### config.mk
export PLATFORM = ihp-sg13g2
export DESIGN_NAME = bus_arbiter
export DESIGN_NICKNAME = d
export VERILOG_FILES = /design/src/rtl/bus_arbiter.sv
export SDC_FILE = /design/constraint.sdc
export NUM_CORES = 1
export LEC_CHECK = 0
export BUFFER_PORTS_ARGS = -buffer_cell sg13g2_buf_4
export CAP_MARGIN = 20
export CORE_MARGIN = 20
export CORE_UTILIZATION = 40
export CTS_BUF_LIST = sg13g2_buf_16
export CTS_CLUSTER_SIZE = 7
export DETAILED_ROUTE_END_ITERATION = 10
export GPL_ROUTABILITY_DRIVEN = 0
export REMOVE_ABC_BUFFERS = 1
export SLEW_MARGIN = 15
export SYNTH_ARGS = -nofsm -noshare
export SYNTH_HDL_FRONTEND = slang
export SYNTH_SLANG_ARGS = --single-unit
### constraint.sdc
create_clock -name i_clk -period 6.7 [get_ports i_clk]
set_input_delay 0.67 -clock i_clk [delete_from_list [all_inputs] [get_ports i_clk]]
set_output_delay 0.67 -clock i_clk [all_outputs]
set_load 0.1 [all_outputs]
### src/rtl/bus_arbiter.sv
// Two-master round-robin bus arbiter with one-deep request slots per master,
// a single outstanding bus transaction and a WAIT-state timeout.
module bus_arbiter #(
    parameter int TIMEOUT_CYCLES = 255
) (
    input  logic        i_clk,
    input  logic        i_rst,

    input  logic        i_m0_DV,
    input  logic [31:0] i_m0_address,
    input  logic [31:0] i_m0_data,
    input  logic [2:0]  i_m0_bhw,
    input  logic        i_m0_write_notread,

    input  logic        i_m1_DV,
    input  logic [31:0] i_m1_address,
    input  logic [31:0] i_m1_data,
    input  logic [2:0]  i_m1_bhw,
    input  logic        i_m1_write_notread,

    output logic [31:0] o_m0_data,
    output logic        o_m0_DV,
    output logic        o_m0_busy,
    output logic        o_m0_error,

    output logic [31:0] o_m1_data,
    output logic        o_m1_DV,
    output logic        o_m1_busy,
    output logic        o_m1_error,

    output logic [31:0] o_bus_address,
    output logic [31:0] o_bus_data,
    output logic [2:0]  o_bus_bhw,
    output logic        o_bus_write_notread,
    output logic        o_bus_DV,

    input  logic [31:0] i_bus_data,
    input  logic        i_bus_DV,

    output logic        o_grant,
    output logic        o_bus_busy
);

    localparam logic [1:0] S_IDLE  = 2'd0;
    localparam logic [1:0] S_ISSUE = 2'd1;
    localparam logic [1:0] S_WAIT  = 2'd2;
    localparam logic [1:0] S_RESP  = 2'd3;

    localparam int CNT_W = (TIMEOUT_CYCLES < 1) ? 1 : $clog2(TIMEOUT_CYCLES + 1);
    localparam logic [CNT_W-1:0] CNT_MAX = CNT_W'(TIMEOUT_CYCLES);

    logic [1:0]        state_q, state_d;
    logic [1:0]        pend_q, pend_d;
    logic [1:0][31:0]  slot_addr_q, slot_addr_d;
    logic [1:0][31:0]  slot_data_q, slot_data_d;
    logic [1:0][2:0]   slot_bhw_q, slot_bhw_d;
    logic [1:0]        slot_wnr_q, slot_wnr_d;
    logic              last_grant_q, last_grant_d;
    logic              grant_q, grant_d;
    logic [31:0]       bus_addr_q, bus_addr_d;
    logic [31:0]       bus_data_q, bus_data_d;
    logic [2:0]        bus_bhw_q, bus_bhw_d;
    logic              bus_wnr_q, bus_wnr_d;
    logic [CNT_W-1:0]  cnt_q, cnt_d;
    logic [1:0][31:0]  rdata_q, rdata_d;
    logic [1:0]        err_q, err_d;
    logic              winner;

    // On a tie the master that was not granted last wins; otherwise the lone requester.
    assign winner = (pend_q == 2'b11) ? ~last_grant_q : pend_q[1];

    always_comb begin
        state_d      = state_q;
        pend_d       = pend_q;
        slot_addr_d  = slot_addr_q;
        slot_data_d  = slot_data_q;
        slot_bhw_d   = slot_bhw_q;
        slot_wnr_d   = slot_wnr_q;
        last_grant_d = last_grant_q;
        grant_d      = grant_q;
        bus_addr_d   = bus_addr_q;
        bus_data_d   = bus_data_q;
        bus_bhw_d    = bus_bhw_q;
        bus_wnr_d    = bus_wnr_q;
        cnt_d        = cnt_q;
        rdata_d      = rdata_q;
        err_d        = err_q;

        case (state_q)
            S_IDLE: begin
                if (pend_q != 2'b00) begin
                    grant_d      = winner;
                    last_grant_d = winner;
                    bus_addr_d   = slot_addr_q[winner];
                    bus_data_d   = slot_data_q[winner];
                    bus_bhw_d    = slot_bhw_q[winner];
                    bus_wnr_d    = slot_wnr_q[winner];
                    state_d      = S_ISSUE;
                end
            end
            S_ISSUE: begin
                cnt_d   = '0;
                state_d = S_WAIT;
            end
            S_WAIT: begin
                // A completion on the very cycle the count hits the limit still counts as normal.
                if (i_bus_DV) begin
                    rdata_d[grant_q] = i_bus_data;
                    err_d[grant_q]   = 1'b0;
                    state_d          = S_RESP;
                end else if (cnt_q == CNT_MAX) begin
                    rdata_d[grant_q] = 32'hFFFF_FFFF;
                    err_d[grant_q]   = 1'b1;
                    state_d          = S_RESP;
                end else begin
                    cnt_d = cnt_q + CNT_W'(1);
                end
            end
            default: begin
                pend_d[grant_q] = 1'b0;
                state_d         = S_IDLE;
            end
        endcase

        if (i_m0_DV && !pend_q[0]) begin
            pend_d[0]      = 1'b1;
            slot_addr_d[0] = i_m0_address;
            slot_data_d[0] = i_m0_data;
            slot_bhw_d[0]  = i_m0_bhw;
            slot_wnr_d[0]  = i_m0_write_notread;
        end
        if (i_m1_DV && !pend_q[1]) begin
            pend_d[1]      = 1'b1;
            slot_addr_d[1] = i_m1_address;
            slot_data_d[1] = i_m1_data;
            slot_bhw_d[1]  = i_m1_bhw;
            slot_wnr_d[1]  = i_m1_write_notread;
        end
    end

    always_ff @(posedge i_clk or posedge i_rst) begin
        if (i_rst) begin
            state_q      <= S_IDLE;
            pend_q       <= '0;
            slot_addr_q  <= '0;
            slot_data_q  <= '0;
            slot_bhw_q   <= '0;
            slot_wnr_q   <= '0;
            last_grant_q <= 1'b1;
            grant_q      <= 1'b0;
            bus_addr_q   <= '0;
            bus_data_q   <= '0;
            bus_bhw_q    <= '0;
            bus_wnr_q    <= 1'b0;
            cnt_q        <= '0;
            rdata_q      <= '0;
            err_q        <= '0;
        end else begin
            state_q      <= state_d;
            pend_q       <= pend_d;
            slot_addr_q  <= slot_addr_d;
            slot_data_q  <= slot_data_d;
            slot_bhw_q   <= slot_bhw_d;
            slot_wnr_q   <= slot_wnr_d;
            last_grant_q <= last_grant_d;
            grant_q      <= grant_d;
            bus_addr_q   <= bus_addr_d;
            bus_data_q   <= bus_data_d;
            bus_bhw_q    <= bus_bhw_d;
            bus_wnr_q    <= bus_wnr_d;
            cnt_q        <= cnt_d;
            rdata_q      <= rdata_d;
            err_q        <= err_d;
        end
    end

    assign o_bus_address       = bus_addr_q;
    assign o_bus_data          = bus_data_q;
    assign o_bus_bhw           = bus_bhw_q;
    assign o_bus_write_notread = bus_wnr_q;
    assign o_bus_DV            = (state_q == S_ISSUE);
    assign o_bus_busy          = (state_q == S_ISSUE) || (state_q == S_WAIT);
    assign o_grant             = grant_q;

    assign o_m0_DV    = (state_q == S_RESP) && (grant_q == 1'b0);
    assign o_m1_DV    = (state_q == S_RESP) && (grant_q == 1'b1);
    assign o_m0_busy  = pend_q[0];
    assign o_m1_busy  = pend_q[1];
    assign o_m0_data  = rdata_q[0];
    assign o_m1_data  = rdata_q[1];
    assign o_m0_error = err_q[0];
    assign o_m1_error = err_q[1];

endmodule

==> results of run 1 <==
[area by class of cell]
type	count	area share, %
sequential	284	48.4
multi-input combinational	580	22.1
timing repair buffer	444	19.1
clock buffer	57	9.00
inverter	70	1.33
clock inverter	1	0.0379
[Yosys cell counts (all sizes together)]
| cell type | count | area, um^2 |
|---|---|---|
| dfrbpq | 284 | 13900 |
| nand2 | 146 | 1070 |
| mux2 | 137 | 2490 |
| nand3 | 137 | 1240 |
| buf | 75 | 755 |
| inv | 70 | 381 |
| a22oi | 66 | 716 |
| nor2 | 43 | 312 |
| a21oi | 10 | 90.7 |
| nor2b | 7 | 63.5 |
| nand2b | 5 | 45.4 |
| a221oi | 4 | 58.1 |
| and2 | 4 | 36.3 |
| o21ai | 4 | 36.3 |
| or2 | 4 | 36.3 |
| and4 | 3 | 43.5 |
| a21o | 2 | 25.4 |
| and3 | 2 | 25.4 |
| nand4 | 2 | 21.8 |
| nor3 | 2 | 18.1 |
| nor4 | 2 | 21.8 |
[registers in the layout (all words and copies together), names as in the netlist]
| register | cells |
|---|---|
| cnt_q | 8 |
| err_q | 2 |
| last_grant_q | 1 |
| o_bus_address | 32 |
| o_bus_bhw | 3 |
| o_bus_data | 32 |
| o_bus_write_notread | 1 |
| o_grant | 1 |
| o_m0_data | 32 |
| o_m1_data | 32 |
| pend_q | 2 |
| slot_addr_q | 64 |
| slot_bhw_q | 6 |
| slot_data_q | 64 |
| slot_wnr_q | 2 |
| state_q | 2 |
[metal layers]
metal | track usage [%] | routed length (um)
Metal5 | 0 | 0
Metal2 | 19.0 | 23500
Metal3 | 16.1 | 25700
Metal4 | 0 | 134
[cell usage in the layout (no fill, tap or decap), drive strengths merged, types with 3 or more instances in the layout]
master and n:
a21oi 10, a221oi 4, a22oi 66, and2 4, and4 3, buf 501
dfrbpq 284, inv 71, mux2 137, nand2 146, nand2b 5, nand3 137
nor2 43, nor2b 7, o21ai 4, or2 4
[worst register-to-register path, stage by stage (launching register included)]
cell	delay [ns]
sg13g2_dfrbpq_1	0.24
sg13g2_buf_1	0.16
sg13g2_nor4_1	0.51
sg13g2_buf_1	0.29
sg13g2_buf_1	0.19
sg13g2_buf_1	0.20
sg13g2_buf_1	0.24
sg13g2_nand2_1	0.10
sg13g2_nand3_1	0.06
[logic make-up after synthesis]
group                  after synthesis  synth area share [%]
AO/OA/AOI/OAI                       86                  4.33
AND/OR/NAND/NOR                    357                  13.7
buffers and inverters              145                  5.31
flip-flops                         284                  65.0
multiplexers                       137                  11.6
[where the power goes]
group | internal [W] | switching, W | total (W)
clock network | 0.00124 | 0.000540 | 0.00178
logic | 0.000940 | 0.00201 | 0.00295
registers | 0.00340 | 0.000306 | 0.00371
total | 0.00558 | 0.00286 | 0.00844
[per-stage QoR]
step | cells | utilization (%)
6_report | 1436 | 54.9
5_1_grt | 1436 | 54.9
4_1_cts | 1436 | 54.9
3_5_place_dp | 1378 | 49.9
3_3_place_gp | 1378 | 49.9
2_1_floorplan | 934 | -
[final timing paths]
path	from	depth (start not counted)	endpoint	slack, ns
min in group asynchronous	i_rst	3	o_m0_data[12]	0.85
worst min-delay path	o_m1_data[28]	2	o_m1_data[28]	0.29
worst max register to register	state_q[0]	8	o_bus_address[20]	4.59
worst min register to register	o_m1_data[28]	2	o_m1_data[28]	0.29
max in group asynchronous	i_rst	8	slot_addr_q[41]	4.63
worst max-delay path	i_m0_DV	7	slot_addr_q[4]	4.55
==> results by stage, run 1 <==
Worst setup path:
- The kind of cell with the highest combined delay on the critical path is buffers and inverters.
- The worst setup path is launched from a primary input.
- Traced cell by cell, the critical path runs through buf_4 > nor2b_1 > buf_1 > buf_1 > buf_1 > buf_1 > mux2_1.
- The worst setup path is captured at a register.
- Together, buffers and inverters on the worst path number 5.
- On the critical path, the stage with the largest delay is an instance of sg13g2_nor2b_1.
- The category of the critical setup timing path is in -> reg.
- The largest fanout of any net on the critical path is 8.
- By instance count, the cell type seen most on the critical path is sg13g2_buf_1.
- Data on the critical path arrives at its endpoint at approximately 2.3 ns.
- The endpoint required time on the critical path is 6.84 ns.
- The delay of the slowest cell on the worst path is 0.31 ns.

Route:
- Detailed routing inserted a total of 8447 vias.
- The total detailed-routing wirelength is 49.4 mm.
- The ratio of routed vias to standard cells is 5.88.
- The average wire per standard cell is 34.4 um.
- The pre-antenna-repair detailed-routing pass consisted of 4 iterations.
- After detailed routing, the number of remaining DRC violations is 0.
- The count of antenna-violating nets left after detailed routing is 0.
- After the first detailed-routing iteration, the DRC count stood at 260.

Power:
- For this design the static power due to leakage is 1740 nW.
- For this design the ratio of total power to cell area is roughly 290 mW/mm^2.
- The worst supply voltage drop on vdd is 4.56 mV.
- The design draws 0.00844 W.

Die:
- The core region is approximately 0.052 mm^2.
- The vertical die dimension is 271 um.
- The floorplan step defined a die boundary enclosing 0.0736 mm^2.
- The initialized floorplan defines 60 standard-cell rows.
- The number of well taps is 0.
- The initial utilization of the core area, before any placement, comes to 40.9%.
- In this run the count of I/O pins placed on the die edge is 314.
- The width of the die is 271 um.

Final layout:
- Cells with a size suffix above 1 make up between 20% and 30% of the layout.
- The multi-input combinational cells in the finished layout cover a total of 0.00635 mm^2.
- In the final layout, flip-flops and latches occupy 0.0139 mm^2.
- The number of nets at the end of the flow is 1603.
- Relative to the synthesized area, the layout overhead comes to 34.3%.
- The final instance area is between 0.02 and 0.03 mm^2.
- The number of fillers in the final layout is 2662.
- The count of inserted antenna diode cells is 0.

Timing:
- The clock arrives with 0.00867 ns of skew.
- The tightest hold path in the finished design has a slack of 0.287 ns.
- After layout, the worst setup slack is 4.55 ns.
- In the final timing run, aggregate negative setup slack is 0 ns.
- The clock period minus worst slack is 2.15 ns.
- Measured against its own limit, the worst slew margin works out to about 77%.
- Setup repair after global routing left no endpoint under its margin.
- The transition time at the pin with the least slew margin is around 0.57 ns.
- The total count of max-transition violations in the final report is 0.
- The number of max-fanout violations in the final report is 0.
- The worst path uses 32.1% of the clock period.
- The count of endpoints failing hold in the final timing report was 0.
- The peak clock frequency supported by timing is 465 MHz.
- The setup-violating endpoint count in the final report is 0.

Clock network:
- TritonCTS built the clock tree.
- The number of gates resized after CTS was 0.
- After clock tree synthesis, the clock-pin slew on the worst setup and hold paths is 0.02 ns.
- For this design, the CTS-stage hold fixing added 0 buffers.
- The worst-skew pair later-pin latency is 0.27 ns.
- The maximum buffer depth of the clock tree is 3.
- The post-CTS repair timing setup buffer count is 0.
- The number of buffers inserted during clock tree synthesis is 50.
- The H-tree was split into 3 levels.
- CTS saw 284 sinks.
- The root buffer cell chosen for the clock tree is sg13g2_buf_16.

Global routing:
- The number of global-route vias before repair is 9706.
- The initial antenna violation count is 0.
- The global-route wire length before repair is 73.6 mm.
- Entering global routing, the biggest net connects 9 pins.
- The total overflow left after global routing is 0.
- The total routing usage reported by global routing is under 10%.

Place:
- The placed wire-length estimate after detailed placement is ~40 mm.
- The cell area reported after detailed placement is 0.0261 mm^2.
- The post-placement setup slack is ~4.3 ns.
- Buffers placed on the I/O ports in this run total 313.

Yosys:
- The sequential element share of the synthesized area is approximately 65%.
- Counting flops and latches in the post-synthesis netlist gives about 280.
- The synthesized area divided by synthesized cell count is 21.2 um^2.
- In the synthesized netlist, the number of instances is about 1000.
- Counting distinct cell types in the post-synthesis netlist gives 25.
- The count of warnings emitted by yosys is 1.
- The post-synthesis cell area is 0.0214 mm^2.

Hold path:
- The classification of the worst-slack hold path is reg -> reg.

Job:
- Across the run, the number of max-cap violations was 0.

Status:
- The flow ran to the end, and the final reports show no timing, DRC or antenna violations.
(Power assumes the default switching activity.)
==> inputs of run 2 (changes only) <==
--- a/config.mk
+++ b/config.mk
@@ -13,6 +13,7 @@
 export CTS_CLUSTER_SIZE = 7
 export DETAILED_ROUTE_END_ITERATION = 10
 export GPL_ROUTABILITY_DRIVEN = 0
+export PLACE_DENSITY = 0.66
 export REMOVE_ABC_BUFFERS = 1
 export SLEW_MARGIN = 15
 export SYNTH_ARGS = -nofsm -noshare
==> constraint.sdc (replaced) <==
create_clock -name i_clk -period 1.95 [get_ports i_clk]
set_input_delay 0.195 -clock i_clk [delete_from_list [all_inputs] [get_ports i_clk]]
set_output_delay 0.195 -clock i_clk [all_outputs]
set_load 0.1 [all_outputs]
==> run 2 against run 1 <==
Critical path depth fell by 2. Largest cell class unchanged. Global-route usage rose by 0.11 points. Sequential cell count did not move. Non-clock buffer count rose by 23. Sequential share of layout area fell by 0.37 points. Cell area rose by 0.77%. Worst hold slack got worse by 0.19 ns. Die area did not move. Critical endpoint is now o_bus_busy. Critical path type is now reg -> out. Register-to-register slack got worse by 4.1 ns.
==> results by stage, run 2 (synthesis gave the netlist of run 1 again) <==
Status:
- The run finished with clean final reports.

Route:
- The number of violations reported at the end of detailed-routing iteration 0 came to 298 (+15%).
- The length of routed Metal4 wiring came to 428 um (+220%).
- The routed length on Metal3 is 26.5 mm (+3.2%).
- The count of antenna-violating nets left after detailed routing is 0 (unchanged).
- The number of DRC violations after detailed routing came to 0 (unchanged).
- The average wire per standard cell is 34.5 um (+0.36%).
- The Metal2 wire length came to 23.4 mm (-0.64%).
- The ratio of routed vias to standard cells is 5.90 (+0.33%).
- The via count is 8611 (+1.9%).
- The total detailed-routing wirelength is 50.3 mm (+2.0%).
- The number of search-and-repair iterations in the first detailed-routing pass was 4 (unchanged).

Job:
- The number of max-capacitance violations reported is 0 (unchanged).

Worst setup path:
- The worst setup path is launched from a register.
- The minimum setup slack among reg-to-reg paths is 0.50 ns (-4.09 ns).
- The number of cells on the worst reg-to-reg path is 7 (-1).
- The data arrival time of the worst path came to 1.29 ns (-1.00 ns).
- The endpoint type of the worst setup path is a primary output.
- The endpoint of the worst register-to-register path is o_bus_data[29].
- The largest fanout of any net on the critical path is 8 (unchanged).
- The critical path in this run is classified as reg -> out.
- The origin of the critical flop-to-flop path is state_q[0].
- The endpoint required time on the critical path is 1.75 ns (-5.09 ns).

Die:
- The area of the core is 0.0524 mm^2 (unchanged).
- The area of the die is 0.0736 mm^2 (unchanged).
- The vertical die dimension is 271 um (unchanged).
- The effective utilization at floorplan is 40.9% (unchanged).
- The width of the die is 271 um (unchanged).
- The number of well taps is 0 (unchanged).
- The row count is 60 (unchanged).
- The number of ports placed on the die boundary is 314 (unchanged).

Global routing:
- The global-route wire length before repair is 73.7 mm (+0.14%).
- The aggregate global routing overflow is 0 (unchanged).
- The number of global-route vias before repair is 9635 (-0.73%).
- The total routing usage reported by global routing came to 8.85% (+0.11 points).
- The initial antenna violation count came to 0 (unchanged).
- The maximum number of pins on one net before global-route repair is 9 (unchanged).

Timing:
- Setup repair after global routing left no endpoint under its margin.
- The worst setup margin came to 0.461 ns (-4.09 ns).
- The count of endpoints failing hold in the final timing report is 0 (unchanged).
- The total count of max-transition violations in the final report is 0 (unchanged).
- The number of max-fanout violations in the final report is 0 (unchanged).
- The setup-violating endpoint count in the final report came to 0 (unchanged).
- The largest clock skew in the final design was 0.00506 ns (-0.00361 ns).
- The peak clock frequency supported by timing is 672 MHz.
- The headroom to the max-slew limit is 87.6% (+10 points).
- The final critical path takes up 76.4% of the cycle.
- The clock period could shrink to 1.49 ns.
- The transition time at the pin with the least slew margin is 0.310 ns (-0.259 ns).

Place:
- The cell area reported after detailed placement came to 0.0264 mm^2 (+0.85%).
- The placed wire-length estimate after detailed placement is 40.6 mm (+1.4%).
- The count of input and output buffers is 313 (unchanged).
- The post-placement setup slack came to 0.509 ns (-3.74 ns).

Hold path:
- In this run the most critical hold path is launched from i_bus_DV.
- The classification of the worst-slack hold path is in -> reg.
- The end point of the worst hold path is err_q[0].
- The cell depth of the worst min-delay path is 2 (unchanged).

Final layout:
- The final instance area is 0.0290 mm^2 (+0.77%).
- The proportion of layout cells with a drive suffix above 1 was 26.9% (+0.89 points).
- In the final layout, the registers with the most flip-flops are slot_addr_q (64), slot_data_q (64).
- The area growth from synthesis to layout is 35.3%.
- Leaving out fill and tap cells, the most frequent cell in the layout is sg13g2_buf_4.
- The count of inserted antenna diode cells came to 0 (unchanged).
- The number of fillers in the final layout is 2659 (-0.11%).
- The top cell types in the final layout, fill and taps aside, are 314 x sg13g2_buf_4, 284 x sg13g2_dfrbpq_1, 144 x sg13g2_nand2_1.
- The number of nets at the end of the flow is 1626 (+1.4%).

Clock network:
- The number of sinks on the clock net is 284 (unchanged).
- The H-tree level count was 3 (unchanged).
- The number of buffers inserted by hold repair at cts is 0 (unchanged).
- The worst-skew pair later-pin latency is 0.27 ns (about the same).
- The number of gates resized after CTS was 0 (unchanged).
- The maximum buffer depth of the clock tree was 3 (unchanged).
- The clock root buffer is sg13g2_buf_16.
- The post-CTS repair timing setup buffer count is 0 (unchanged).
- The clock-pin transition on the worst setup and hold timing paths is 0.02 ns (about the same).
- The number of buffers inserted during clock tree synthesis is 50 (unchanged).
- TritonCTS built the clock tree.

Power:
- The worst supply voltage drop on vdd is 27.2 mV (+500%).
- The power per cell area is 1000 mW/mm^2 (+240%).
- The leakage power total was 1730 nW (-0.71%).
run 2: cell types whose count changed in the layout (fill, tap and decap cells not counted), sizes merged:
cell / previous run / this run
buf: 501 / 524
run 2: metrics by stage:
step                total power (W)  utilization [%]  std cells  hold WS (ns)  setup TNS, ns
finish                       0.0291             55.3       1459        0.0986              0
global route                 0.0301             55.3       1459        0.0752              0
CTS                          0.0292             55.3       1459        0.0679              0
detailed placement           0.0231             50.3       1401         0.282              0
global placement             0.0230             50.3       1401         0.276              0
floorplan                    0.0201                -        934         0.267       -1212.22
run 2: area by class of cell:
| type | instances | area (um^2) | area share, % |
|---|---|---|---|
| clock buffer | 57 | 2590 | 8.93 |
| clock inverter | 1 | 10.9 | 0.0376 |
| inverter | 70 | 381 | 1.32 |
| multi-input combinational | 580 | 6350 | 21.9 |
| sequential | 284 | 13900 | 48.1 |
| timing repair buffer | 467 | 5720 | 19.7 |
run 2: how the worst max path moves through the flow:
stage          slack (ns)              to        from  cells after the start
2_1_floorplan       -3.25        cnt_q[0]       i_rst                      1
3_3_place_gp         0.52  o_bus_data[29]   pend_q[0]                      7
3_5_place_dp         0.51   o_bus_data[6]   pend_q[0]                      7
4_1_cts              0.43      o_bus_busy  state_q[0]                      5
5_1_grt              0.30      o_bus_busy  state_q[0]                      5
6_report             0.46      o_bus_busy  state_q[0]                      5
run 2: power breakdown:
group          internal (W)  switching [W]
sequential           0.0117        0.00107
clock               0.00424        0.00184
combinational       0.00329        0.00692
run 2: metal layers:
| metal | share of wire, % | up-vias | global-route usage, % |
|---|---|---|---|
| Metal1 | - | 4565 | - |
| Metal2 | 46 | 3943 | 19.0 |
| Metal3 | 53 | 99 | 16.6 |
| Metal4 | 0.85 | 4 | 0.00589 |
| Metal5 | 0.026 | - | 0 |
run 2: critical path: stages (launching register included):
cell and delay, ns:
sg13g2_dfrbpq_1 0.25, sg13g2_buf_1 0.19, sg13g2_inv_1 0.15, sg13g2_nor2_1 0.16, sg13g2_or2_1 0.11, sg13g2_buf_4 0.16
==> inputs of run 3 (changes only) <==
--- a/config.mk
+++ b/config.mk
@@ -5,6 +5,7 @@
 export SDC_FILE = /design/constraint.sdc
 export NUM_CORES = 1
 export LEC_CHECK = 0
+export ABC_AREA = 1
 export BUFFER_PORTS_ARGS = -buffer_cell sg13g2_buf_4
 export CAP_MARGIN = 20
 export CORE_MARGIN = 20
@@ -13,7 +14,6 @@
 export CTS_CLUSTER_SIZE = 7
 export DETAILED_ROUTE_END_ITERATION = 10
 export GPL_ROUTABILITY_DRIVEN = 0
-export PLACE_DENSITY = 0.66
 export REMOVE_ABC_BUFFERS = 1
 export SLEW_MARGIN = 15
 export SYNTH_ARGS = -nofsm -noshare
==> constraint.sdc (replaced) <==
create_clock -name i_clk -period 1.4 [get_ports i_clk]
set_input_delay 0.14 -clock i_clk [delete_from_list [all_inputs] [get_ports i_clk]]
set_output_delay 0.14 -clock i_clk [all_outputs]
set_load 0.1 [all_outputs]
==> run 3 against run 2 <==
Non-clock buffer count grew 60. Final cell count grew 18%. Critical endpoint is now o_m1_data[26]. Clock-buffer cell count is the same. Highest routed layer is now Metal4.
==> results by stage, run 3 <==
Status:
- The run finished with clean final reports.

Clock network:
- The TritonCTS clock tree is done.
- The number of buffers inserted during clock tree synthesis is 50 (unchanged).
- The H-tree level count is 3 (unchanged).
- The worst-skew pair later-pin latency was 0.27 ns (about the same).
- The clock root buffer is sg13g2_buf_16.
- The number of sinks on the clock net is 284 (unchanged).
- The clock-pin transition on the worst setup and hold timing paths is 0.02 ns (about the same).
- The maximum buffer depth of the clock tree is 3 (unchanged).

Global routing:
- The global-route wire length before repair is 82.3 mm (+12%).
- The global routing Metal3 resource utilization came to 14.0% (-2.6 points).
- The global-route Metal4 utilization is 0.0821% (+0.076 points).
- The total routing usage reported by global routing is 9.03% (+0.18 points).
- The maximum number of pins on one net before global-route repair came to 9 (unchanged).
- The aggregate global routing overflow is 0 (unchanged).
- The busiest layer in global routing is Metal2.
- The number of global-route vias before repair is 11100 (+15%).
- The routing usage on Metal2 is 22.9% (+3.9 points).
- The initial antenna violation count is 0 (unchanged).

Final layout:
- The footprint of the multi-input gates was 0.00801 mm^2 (+26%).
- The number of fillers in the final layout is 2938 (+10%).
- The library cell used most frequently in the layout, excluding fill and tap cells, is sg13g2_buf_4.
- The area added between synthesis and finish is 35.7%.
- The number of nets at the end of the flow is 1891 (+16%).
- The proportion of layout cells with a drive suffix above 1 is 30.2% (+3.3 points).
- In the layout the commonest cells are 331 x sg13g2_buf_4, 307 x sg13g2_nand2_1, 284 x sg13g2_dfrbpq_1.
- The storage element area is 0.0139 mm^2 (unchanged).
- The largest registers in the layout are slot_addr_q (64), slot_data_q (64).
- The count of inserted antenna diode cells is 0 (unchanged).

Route:
- The number of DRC violations after detailed routing is 0 (unchanged).
- The count of antenna-violating nets left after detailed routing is 0 (unchanged).
- The average wire per standard cell came to 32.1 um (-7.0%).
- The number of violations reported at the end of detailed-routing iteration 0 is 621 (+110%).
- The number of search-and-repair iterations in the first detailed-routing pass is 5 (+1).
- The via count is 10400 (+21%).
- The total detailed-routing wirelength is 55.3 mm (+9.9%).
- The ratio of routed vias to standard cells is 6.03 (+2.2%).

Yosys:
- The sequential element share of the synthesized area is 60.1% (-4.9 points).
- By instance count, the leading cell after synthesis is sg13g2_nand2_1.
- The number of cells produced by synthesis is 1234 (+22%).
- The portion of synthesized cell area occupied by the leading cell type was 60.1% (-4.9 points).
- The number of distinct library cells after synthesis was 21 (-16%).
- Ranked by total cell area, the synthesized netlist is headed by sg13g2_dfrbpq_1 60%, sg13g2_nand2_1 9.6%, sg13g2_mux2_1 9.3%, sg13g2_a22oi_1 3.4%, sg13g2_nand4_1 3.2%.
- In the synthesized netlist the dominant register cell turns out to be sg13g2_dfrbpq_1.
- The post-synthesis cell area was 0.0231 mm^2 (+8.2%).
- The count of warnings emitted by yosys is 1 (unchanged).
- The synthesized area divided by synthesized cell count is 18.8 um^2 (-12%).
- In the synthesized netlist, the cells that appear most often are 307 x sg13g2_nand2_1, 284 x sg13g2_dfrbpq_1, 118 x sg13g2_mux2_1.
- The synthesis-stage register bit count is 284 (unchanged).
- The largest area contributor in the netlist is sg13g2_dfrbpq_1.

Die:
- The number of well taps is 0 (unchanged).
- The vertical die dimension is 281 um (+3.4%).
- The row count is 62 (+3.3%).
- The area of the die came to 0.0787 mm^2 (+6.9%).
- The effective utilization at floorplan is 41.1% (+0.29 points).
- The number of ports placed on the die boundary is 314 (unchanged).
- The area of the core is 0.0562 mm^2 (+7.4%).
- The width of the die was 281 um (+3.4%).

Worst setup path:
- The category of the worst setup path launch point is a register.
- The critical path's slowest cell is sg13g2_dfrbpq_1.
- The category of the critical setup timing path is reg -> reg.
- The data arrival time of the worst path came to 1.43 ns (+0.14 ns).
- The minimum setup slack among reg-to-reg paths is 0.11 ns (-0.39 ns).
- The endpoint required time on the critical path is 1.54 ns (-0.21 ns).
- The largest fanout of any net on the critical path came to 8 (unchanged).
- The critical path starts at cnt_q[2].
- The number of cells on the worst reg-to-reg path was 10 (+3).
- The buffer and inverter count on the worst path was 3 (unchanged).
- The delay of the slowest cell on the worst path is 0.19 ns (-0.06 ns).
- The startpoint identified for the worst register-to-register timing path is cnt_q[2].
- The instance count on the critical path is 10 (+5).
- STA classifies the critical path endpoint as a register.
- On the critical path the largest part of the delay comes from simple AND/OR/NAND/NOR gates.
- The worst register-to-register path ends at o_m1_data[26].
- The endpoint of the worst setup timing path is o_m1_data[26].
- The signal on the critical path passes through nand3_1 > nor3_2 > nand4_1 > buf_2 > nand2_2 > nand3_1 > buf_4 > buf_4 > nand2_2 > nand2_1.

Power:
- The worst supply voltage drop on vdd came to 53.1 mV (+95%).
- The post-route total power is 0.0424 W (+46%).
- The leakage power total is 1830 nW (+5.9%).
- The power per cell area is 1350 mW/mm^2 (+35%).

Timing:
- The number of max-fanout violations in the final report is 0 (unchanged).
- The peak clock frequency supported by timing is ~780 MHz.
- The worst setup margin is 0.111 ns (-0.350 ns).
- In the finished design, the share of the clock period the worst path needs comes to between 90% and 100%.
- The setup-violating endpoint count in the final report is 0 (unchanged).
- After layout, the minimum clock period comes to ~1.3 ns.
- The total count of max-transition violations in the final report came to 0 (unchanged).
- Setup repair after global routing could not meet its margin everywhere.
- The largest clock skew in the final design is 0.00761 ns (+0.00255 ns).
- The transition time at the pin with the least slew margin is 0.306 ns (-0.00360 ns).
- The count of endpoints failing hold in the final timing report is 0 (unchanged).
- The headroom to the max-slew limit is 87.8% (+0.14 points).

Place:
- The placed wire-length estimate after detailed placement is 44.7 mm (+10%).
- The count of input and output buffers was 313 (unchanged).
- The post-placement setup slack is 0.0393 ns (-0.470 ns).

Hold path:
- The classification of the worst-slack hold path is in -> reg.

Job:
- The number of max-capacitance violations reported is 0 (unchanged).
## run 3: changes by cell type in the layout (fill, tap and decap cells not counted), sizes merged, moves of 10 or more
cell,previous run,this run
nand4,2,67
a21oi,10,32
nor2,43,33
o21ai,4,26
buf,524,583
nand3,137,64
nand2,146,369
mux2,137,118
## run 3: metal layers
metal | vias to the layer above | wire [um]
Metal1 | 5380 | -
Metal2 | 4852 | 30500
Metal3 | 162 | 23700
Metal4 | 0 | 1050
Metal5 | - | 0
## run 3: area by class of cell
cell class | count | share of cell area, %
flip-flops and latches | 284 | 44.3
multi-input cells | 791 | 25.5
repair buffers | 527 | 20.8
clock buffers | 57 | 8.23
inverters | 64 | 1.13
clock inverters | 1 | 0.0347
## run 3: how the worst min path moves through the flow
stage	depth (start not counted)	endpoint	from	slack, ns
after floorplan	2	slot_addr_q[10]	i_m0_address[10]	0.25
after detailed placement	2	slot_data_q[9]	slot_data_q[9]	0.29
final	3	slot_bhw_q[0]	i_m0_bhw[0]	0.05
after global routing	3	slot_bhw_q[0]	i_m0_bhw[0]	0.003
after CTS	2	slot_data_q[20]	i_m0_data[20]	0.01
after global placement	2	slot_data_q[9]	slot_data_q[9]	0.28
## run 3: power breakdown
| group | switching, W | total, W | internal (W) |
|---|---|---|---|
| logic | 0.0106 | 0.0158 | 0.00518 |
| clock network | 0.00261 | 0.00853 | 0.00591 |
| registers | 0.00168 | 0.0182 | 0.0165 |
## run 3: cells by family (layout without fill, tap and decap cells)
logic type / after synthesis / count (layout) / share of synthesized area, %
compound gates: 131 / 131 / 5.70
buf+inv: 159 / 649 / 5.30
flops: 284 / 284 / 60.1
mux: 118 / 118 / 9.25
simple gates: 542 / 542 / 19.6
## run 3: per-stage QoR
step	area, um^2	hold WS (ns)	utilization [%]	TNS, ns	std cells
after global placement	28700	0.282	51.0	0	1662
after global routing	31400	0.00280	55.8	-0.00546	1724
after floorplan	22300	0.254	-	-1529.95	1139
after detailed placement	28700	0.288	51.0	0	1663
after CTS	31300	0.0119	55.7	0	1721
final	31400	0.0528	55.8	0	1724
## run 3: repair_timing
action / CTS / global route
hold buffers: 0 / 1
endpoints found under the setup margin: 1 / 104
hold endpoints to repair: 0 / 1
resized for setup: 4 / 15
setup buffers: 0 / 2
pin swaps: 1 / 2
## run 3: worst register-to-register path, delay by kind of cell, from the launching register on
| kind | cells | stage delay [ns] |
|---|---|---|
| and+or+nand+nor | 7 | 0.61 |
| buffers and inverters | 3 | 0.35 |
| DFF | 1 | 0.19 |
